===== src/rtl/mgt01_freg_file_ctx.sv =====
// Purpose: FP register file with N_RD combinational read ports, one write port, and a streaming context save/restore engine with per-register dirty tracking.
// Latency: reads are combinational (optional same-cycle write bypass); writes land on the next rising edge; save/restore move one register per handshake.
// Backpressure: save beats hold valid/addr/data until sv_ready_i; restore accepts a beat whenever rs_valid_i is high; pipeline writes made while busy are dropped and flagged.
module mgt01_freg_file_ctx #(
  parameter int DATA_W = 32,
  parameter int DEPTH  = 32,
  parameter int N_RD   = 3,
  parameter bit BYPASS = 1'b1,
  parameter int ADDR_W = $clog2(DEPTH)
) (
  input  logic                     clk_i,
  input  logic                     rst_i,
  input  logic                     clk_en_i,
  input  logic                     we_i,
  input  logic [ADDR_W-1:0]        w_addr_i,
  input  logic [DATA_W-1:0]        w_data_i,
  input  logic [N_RD*ADDR_W-1:0]   rd_addr_i,
  output logic [N_RD*DATA_W-1:0]   rd_data_o,
  input  logic                     save_start_i,
  input  logic                     save_dirty_only_i,
  input  logic                     restore_start_i,
  output logic                     busy_o,
  output logic                     done_o,
  output logic                     wr_drop_o,
  output logic                     sv_valid_o,
  input  logic                     sv_ready_i,
  output logic [ADDR_W-1:0]        sv_addr_o,
  output logic [DATA_W-1:0]        sv_data_o,
  output logic                     sv_last_o,
  input  logic                     rs_valid_i,
  output logic                     rs_ready_o,
  input  logic [DATA_W-1:0]        rs_data_i,
  output logic [DEPTH-1:0]         dirty_o
);

  typedef enum logic [1:0] {ST_IDLE, ST_SAVE, ST_RESTORE} state_t;

  state_t              r_state, w_state_nxt;
  logic [ADDR_W-1:0]   r_ptr, w_ptr_nxt;
  logic                r_dirty_only, w_dirty_only_nxt;
  logic                r_done, w_done_nxt;
  logic                r_wr_drop;
  logic [DATA_W-1:0]   r_regs [DEPTH];
  logic [DEPTH-1:0]    r_dirty;

  logic                w_ptr_last;
  logic                w_higher_dirty;
  logic                w_wr_acc;
  logic                w_sv_valid;
  logic                w_sv_last;
  logic                w_mem_we;
  logic [ADDR_W-1:0]   w_mem_addr;
  logic [DATA_W-1:0]   w_mem_data;
  logic                w_dirty_set;
  logic                w_dirty_clr;

  assign w_ptr_last  = (r_ptr == ADDR_W'(DEPTH - 1));
  // A pipeline write only takes effect in IDLE on an enabled edge.
  assign w_wr_acc    = clk_en_i && we_i && (r_state == ST_IDLE);
  assign w_dirty_set = we_i && (r_state == ST_IDLE);
  assign w_sv_valid  = (r_state == ST_SAVE) && (!r_dirty_only || r_dirty[r_ptr]);
  assign w_sv_last   = w_sv_valid && (r_dirty_only ? !w_higher_dirty : w_ptr_last);

  // Any dirty register above the pointer means the current dirty-only beat is not the last.
  always_comb begin
    w_higher_dirty = 1'b0;
    for (int i = 0; i < DEPTH; i++) begin
      if ((i > int'(r_ptr)) && r_dirty[i]) w_higher_dirty = 1'b1;
    end
  end

  // Combinational read ports, with same-cycle forwarding of an accepted write.
  always_comb begin
    rd_data_o = '0;
    for (int k = 0; k < N_RD; k++) begin
      if (BYPASS && w_wr_acc && (rd_addr_i[k*ADDR_W +: ADDR_W] == w_addr_i))
        rd_data_o[k*DATA_W +: DATA_W] = w_data_i;
      else
        rd_data_o[k*DATA_W +: DATA_W] = r_regs[rd_addr_i[k*ADDR_W +: ADDR_W]];
    end
  end

  // FSM next-state, pointer and storage-write selection.
  always_comb begin
    w_state_nxt      = r_state;
    w_ptr_nxt        = r_ptr;
    w_dirty_only_nxt = r_dirty_only;
    w_done_nxt       = 1'b0;
    w_mem_we         = 1'b0;
    w_mem_addr       = w_addr_i;
    w_mem_data       = w_data_i;
    w_dirty_clr      = 1'b0;
    case (r_state)
      ST_IDLE: begin
        w_mem_we = we_i;
        if (save_start_i) begin
          w_state_nxt      = ST_SAVE;
          w_ptr_nxt        = '0;
          w_dirty_only_nxt = save_dirty_only_i;
        end else if (restore_start_i) begin
          w_state_nxt = ST_RESTORE;
          w_ptr_nxt   = '0;
        end
      end
      ST_SAVE: begin
        if (w_sv_valid) begin
          if (sv_ready_i) begin
            w_dirty_clr = 1'b1;
            if (w_sv_last) begin
              w_state_nxt = ST_IDLE;
              w_done_nxt  = 1'b1;
            end else begin
              w_ptr_nxt = r_ptr + ADDR_W'(1);
            end
          end
        end else if (w_ptr_last) begin
          // Dirty-only scan reached the top without anything left to send.
          w_state_nxt = ST_IDLE;
          w_done_nxt  = 1'b1;
        end else begin
          w_ptr_nxt = r_ptr + ADDR_W'(1);
        end
      end
      ST_RESTORE: begin
        w_mem_addr = r_ptr;
        w_mem_data = rs_data_i;
        if (rs_valid_i) begin
          w_mem_we    = 1'b1;
          w_dirty_clr = 1'b1;
          if (w_ptr_last) begin
            w_state_nxt = ST_IDLE;
            w_done_nxt  = 1'b1;
          end else begin
            w_ptr_nxt = r_ptr + ADDR_W'(1);
          end
        end
      end
      default: begin
        w_state_nxt = ST_IDLE;
      end
    endcase
  end

  // FSM state, pointer and single-cycle status pulses.
  always_ff @(posedge clk_i or posedge rst_i) begin
    if (rst_i) begin
      r_state      <= ST_IDLE;
      r_ptr        <= '0;
      r_dirty_only <= 1'b0;
      r_done       <= 1'b0;
      r_wr_drop    <= 1'b0;
    end else if (clk_en_i) begin
      r_state      <= w_state_nxt;
      r_ptr        <= w_ptr_nxt;
      r_dirty_only <= w_dirty_only_nxt;
      r_done       <= w_done_nxt;
      r_wr_drop    <= we_i && (r_state != ST_IDLE);
    end
  end

  // Register storage, written by the pipeline in IDLE or by restore beats.
  always_ff @(posedge clk_i or posedge rst_i) begin
    if (rst_i) begin
      for (int i = 0; i < DEPTH; i++) r_regs[i] <= '0;
    end else if (clk_en_i && w_mem_we) begin
      r_regs[w_mem_addr] <= w_mem_data;
    end
  end

  // Dirty bits: set by pipeline writes, cleared by save handshakes and restore beats.
  always_ff @(posedge clk_i or posedge rst_i) begin
    if (rst_i) begin
      r_dirty <= '0;
    end else if (clk_en_i) begin
      if (w_dirty_set) r_dirty[w_addr_i] <= 1'b1;
      if (w_dirty_clr) r_dirty[r_ptr]    <= 1'b0;
    end
  end

  assign busy_o     = (r_state != ST_IDLE);
  assign done_o     = r_done;
  assign wr_drop_o  = r_wr_drop;
  assign sv_valid_o = w_sv_valid;
  assign sv_last_o  = w_sv_last;
  assign sv_addr_o  = r_ptr;
  assign sv_data_o  = r_regs[r_ptr];
  assign rs_ready_o = (r_state == ST_RESTORE);
  assign dirty_o    = r_dirty;

endmodule


===== config.mk =====
export PLATFORM = asap7
export DESIGN_NAME = mgt01_freg_file_ctx
export DESIGN_NICKNAME = d
export VERILOG_FILES = /design/src/rtl/mgt01_freg_file_ctx.sv
export SDC_FILE = /design/constraint.sdc
export NUM_CORES = 2
export LEC_CHECK = 0
export ABC_AREA = 1
export BUFFER_PORTS_ARGS = -buffer_cell BUFx3_ASAP7_75t_R
export CAP_MARGIN = 20
export CORE_UTILIZATION = 28
export CORNER = BC
export DETAILED_ROUTE_END_ITERATION = 16
export PLACE_DENSITY_LB_ADDON = 0.08
export SYNTH_ARGS = -nofsm -noshare
export SYNTH_HDL_FRONTEND = slang
export SYNTH_SLANG_ARGS = --single-unit

===== constraint.sdc =====
# times in ps, capacitances in fF
create_clock -name clk_i -period 2190 [get_ports clk_i]
set_input_delay 328.5 -clock clk_i [delete_from_list [all_inputs] [get_ports clk_i]]
set_output_delay 328.5 -clock clk_i [all_outputs]
set_load 3 [all_outputs]

== Word-level counts from Yosys, hierarchy flattened ==
Index checks and enable logic that the tools add are counted.
Widths: inputs -> output; s select.

* $add $sub $neg: 1
* Multipliers: 0
* Div/mod/pow operators: 0
* $lt $le $gt $ge: 41
* Equal/unequal tests: 11
* Shifts and indexed selects: 0
* Multiplexer cells: 88
* Bitwise logic cells: 8
* Reductions and logical operators: 53

{| class="wikitable"
|+ Operator list
! kind !! number
|-
| $bwmux 1024 || 1
|-
| $bmux 32 s5 || 4
|-
| $mux 32 || 16
|-
| $demux 32 s5 || 1
|-
| $gt 5x5->1 const A || 16
|-
| $logic_and 1x1->1 || 44
|-
| $mux 1 || 43
|-
| $gt 4x5->1 const A || 8
|-
| $mux 5 || 8
|-
| $and 32x32->32 || 1
|-
| $not 32->32 || 1
|-
| $or 32x32->32 || 1
|-
| $ge 6x6->1 const B || 5
|-
| $not 5->6 || 5
|-
| $gt 3x5->1 const A || 4
|-
| $eq 5x5->1 || 3
|-
| $pmux 5 s3 || 1
|-
| $mux 2 || 7
|-
| $lt 5x6->1 const B || 2
|-
| $ne 3x3->1 const B || 4
|-
| $demux 1 s5 || 2
|-
| $ge 5x1->1 const B || 2
|-
| $gt 2x5->1 const A || 2
|-
| $lt 6x1->1 const B || 1
|-
| other kinds (17) || 20
|}

* Register bits after elaboration: 1066
* Latch bits: 0
* Memory bits (writable): 0
* Memory bits (read-only): 0
* Input bits: 93
* Output and inout port bits: 171
* Word-level logic and storage cells: 240
* Memories: 0

== Depth between registers and ports, before layout ==
* Word-level depth: 40
* Depth in mapped cells: 15
* Mapped depth without buffers: 14

== Worst setup path before layout ==
OpenSTA, ideal clock, no wires.

* Path type: input to output
* From: input port rd_addr_i[5]
* To: output port rd_data_o[37]
* Data arrival time: 522.2 ps
* Required time: 1861.5 ps
* Path slack: 1339.3 ps
* Stages on the path: 11
* Buffers on the path: 4
* Cell sequence: BUFx2 > INVx1 > BUFx2 > BUFx2 > BUFx2 > NAND2x1 > AO32x1 > OAI21x1 > OAI21x1 > OAI21x1 > OAI22x1

* Cells in the longest elaborated chain, start to end: 5
* Elaborated cells between the ends (all ways): 7

{| class="wikitable"
|+ RTL lines
! item !! RTL line !! RTL
|-
| start, declared || 17 || <nowiki>input logic [N_RD*ADDR_W-1:0] rd_addr_i,</nowiki>
|-
| $not 5->6 (not written as such) || 79 || <nowiki>rd_data_o[k*DATA_W +: DATA_W] = r_regs[rd_addr_i[k*ADDR_W +: ADDR_W]];</nowiki>
|-
| $bmux 32 s5 || 79 ||
|-
| $mux 32 (not written as such) (2 in a row) || 79 ||
|-
| $mux 32 (*) || 76 || <nowiki>if (BYPASS && w_wr_acc && (rd_addr_i[k*ADDR_W +: ADDR_W] == w_addr_i))</nowiki>
|-
| end, declared || 18 || <nowiki>output logic [N_RD*DATA_W-1:0] rd_data_o,</nowiki>
|}

Every way passes the cells marked *; elsewhere a longest branch is shown, timed or not. The select of a mux whose other input is x is not followed.

== Final worst setup path ==
* From: input port rd_addr_i[10]
* To: output port rd_data_o[75]

The elaborated chain is that of the path after synthesis.

==> impl_metrics.env <==
export IMPL_m3_wirelength_um=31800
export IMPL_grt_pass1_vias=101000
export IMPL_numCtsBuffers=76
export IMPL_dieArea_um2=5020
export IMPL_clock_root_buffer="BUFx16f"
export IMPL_yosysWarnings=1
export IMPL_cts_sinks=1066
export IMPL_grt_max_degree=110
export IMPL_slew_violations=148
export IMPL_maxCapViolCount=0
export IMPL_clock_skew_ps=10.8
export IMPL_wl_m2_um=24500
export IMPL_htreeDepth=3
export IMPL_yosysSeqAreaShare=0.304
export IMPL_synth_ff_type="DFFASRHQNx1"
export IMPL_preCtsSetupSlack_ps=1058
export IMPL_ys_ff_latch=1066
export IMPL_worstHoldPathType="reg2reg"
export IMPL_tightestPinTransition_ps=364
export IMPL_ys_types=42
export IMPL_avgSynthCellArea_um2=0.116
export IMPL_p_per_area_nw_per_um2=3220
export IMPL_diodes=0
export IMPL_grt_remaining_overflow=0
export IMPL_worstPathCellList="BUFx12, BUFx3, BUFx6f, BUFx3, BUFx3, AO21x1, AO21x1, AND3x1, NOR2x1, OAI21x1, AO21x1, AOI21x1, AO21x1, BUFx3"
export IMPL_core_region_area_um2=4720
export IMPL_postCtsHoldBufs=0
export IMPL_maxSlewHeadroom=-0.137
export IMPL_route_m4_wl_um=6900
export IMPL_groute_usage_overall=0.148
export IMPL_via_per_inst=9.81
export IMPL_synth_cells=11500
export IMPL_rsz0062_at_grt="no"
export IMPL_fp_dieH_um=70.9
export IMPL_outcome="complete, but fails checks"
export IMPL_cts_resized=0
export IMPL_rows=254
export IMPL_gp_congestion=0.584
export IMPL_hp_start="dirty_o[18]"
export IMPL_pin_count=264
export IMPL_fillCellCount=22800
export IMPL_crit_arrival_ps=888
export IMPL_leakage_nw=717
export IMPL_routed_wl_um=65400
export IMPL_ant_nets=0
export IMPL_cp_max_fo=109
export IMPL_violations="slew limit"
export IMPL_clkTransAtPathRegs_ps=13
export IMPL_slowest_stage="BUFx3"
export IMPL_setup_viol=0
export IMPL_setup_tns_ps=0
export IMPL_path_class="in2out"
export IMPL_end_kind="primary output"
export IMPL_cts_setup_buffers=0
export IMPL_drt_iter0_markers=3258
export IMPL_syn_cell_area_um2=1330
export IMPL_max_vdd_ir_drop_mv=1.27
export IMPL_synthToLayoutAreaGrowth_pct=5.40
export IMPL_dr_pass1_iters=5
export IMPL_fin_crit_sh=0.555
export IMPL_drive_above_1_share=0.136
export IMPL_clock_fmax_mhz=822
export IMPL_timing_hold_violations_final=0
export IMPL_drt_drc_violations_left=0
export IMPL_cp_startpoint="rd_addr_i[10]"
export IMPL_die_w_um=70.9
export IMPL_timing_rr_start="r_state[1]"
export IMPL_critPathRequiredTime_ps=1862
export IMPL_setup_ws_ps=974
export IMPL_via_count=125000
export IMPL_dpl_hpwl_um=36800
export IMPL_grt_first_pass_wirelength_um=84500
export IMPL_cp_start_kind="primary input"
export IMPL_cts_tree="built"
export IMPL_critPathMaxStageDelay_ps=74
export IMPL_dp_cells=12600
export IMPL_nNetsFinal=12000
export IMPL_cts_path_max_buffers=4
export IMPL_wl_per_cell_um=5.13
export IMPL_clock_latency_ps=101
export IMPL_port_buffers=263
export IMPL_period_minus_slack_ps=1216
export IMPL_synth_async_reset_ratio=1.00
export IMPL_start_util=0.282
export IMPL_final_cells=12700
## cell usage after synthesis, types with 21 or more instances
cell / number / area (um2)
AO21x1: 3490 / 305
AOI211x1: 34 / 5.95
INVx1: 1109 / 48.5
AND2x2: 160 / 14.0
BUFx2: 1063 / 77.5
OA22x2: 21 / 3.06
OAI21x1: 335 / 39.1
OAI22x1: 119 / 17.4
NOR2x1: 1442 / 126
OA211x2: 36 / 4.20
NAND2x2: 26 / 3.79
NAND2x1: 489 / 42.8
BUFx3: 79 / 6.91
AO32x1: 69 / 8.05
DFFASRHQNx1: 1066 / 404
AO221x1: 248 / 36.2
AND3x1: 341 / 29.8
AO22x1: 310 / 40.7
OA21x2: 706 / 72.1
AOI21x1: 97 / 11.3
AOI22x1: 119 / 17.4
## layout by cell type, fill, tap and decap left out, types with 27 or more instances in the layout
| cell type | synthesis | routed |
|---|---|---|
| NOR2x1 | 1442 | 1440 |
| OAI22x1 | 119 | 119 |
| AOI22x1 | 119 | 119 |
| BUFx24 | 0 | 68 |
| AND3x1 | 341 | 341 |
| NAND2x2 | 26 | 27 |
| AO221x1 | 248 | 248 |
| NAND2x1 | 489 | 488 |
| BUFx6f | 8 | 68 |
| OA21x2 | 706 | 706 |
| DFFASRHQNx1 | 1066 | 1066 |
| AO21x1 | 3490 | 3490 |
| OAI21x1 | 335 | 335 |
| INVx1 | 1109 | 1090 |
| AO32x1 | 69 | 69 |
| OA211x2 | 36 | 36 |
| AND2x2 | 160 | 160 |
| AOI21x1 | 97 | 97 |
| AOI211x1 | 34 | 34 |
| AO22x1 | 310 | 310 |
| TIEHIx1 | 1 | 1066 |
| BUFx3 | 79 | 398 |
## path summary, 6_finish.rpt
kind | end | slack, ps | cells after the start
hold / removal | dirty_o[18] | 49 | 2
setup reg to reg | r_regs[215] | 1585 | 9
setup / recovery | rd_data_o[75] | 974 | 14
max in group asynchronous | r_regs[632] | 1577 | 6
hold reg to reg | dirty_o[18] | 49 | 2
min in group asynchronous | r_regs[363] | 232 | 2
## logic make-up after synthesis
| kind of cell | Yosys count | synth area share |
|---|---|---|
| simple gates | 2504 | 0.167 |
| compound gates | 5597 | 0.424 |
| buf+inv | 2282 | 0.103 |
| xor+xnor | 16 | 0.00193 |
| flops | 1066 | 0.304 |
| other cells | 1 | 0.0000329 |
## final cells by class
cell class	count	area, um2	share of cell area
inverter	1121	50.0	0.0357
clock buffer	111	38.2	0.0273
multi-input combinational	8117	788	0.563
sequential	1066	404	0.289
clock inverter	18	2.07	0.00148
timing repair buffer	479	48.6	0.0347
tap	764	22.3	0.0159
tie	1066	46.6	0.0333
## state kept, by name, summed over array words and instances (netlist names)
name          cells
dirty_o          32
r_regs         1024
done_o            1
r_dirty_only      1
wr_drop_o         1
r_state           2
sv_addr_o         5
## power by group
part           switching [mW]  total [mW]  internal, mW  leakage (nW)
logic                    1.28        2.26         0.987           555
registers               0.329        1.40          1.07           121
clock network           0.320       0.843         0.522          40.3
total                    1.93        4.51          2.58           717
## critical path, delay by kind of cell
kind	cells	cell delay, ps
buf+inv	6	241
compound gates	6	119
simple gates	2	25
## stage by stage
step                utilization  area, um2  hold WS, ps  power [mW]
floorplan                     -       1370         47.2        3.23
global placement          0.287       1360         48.3        3.63
detailed placement        0.288       1360         48.4        3.63
CTS                       0.296       1400         48.8        4.47
global route              0.297       1400         49.9        4.62
finish                    0.297       1400         48.6        4.51
## layer usage
metal  up-vias  global-route usage  share of wire
M1       39300                   -              -
M2       74300               0.336           0.37
M3       10300               0.309           0.49
M4        1060              0.0455           0.11
M5          28              0.0293          0.032
M6          16             0.00110        0.00083
M7           -            0.000763        0.00061
No activity file was read; power rests on OpenSTA's default activity.
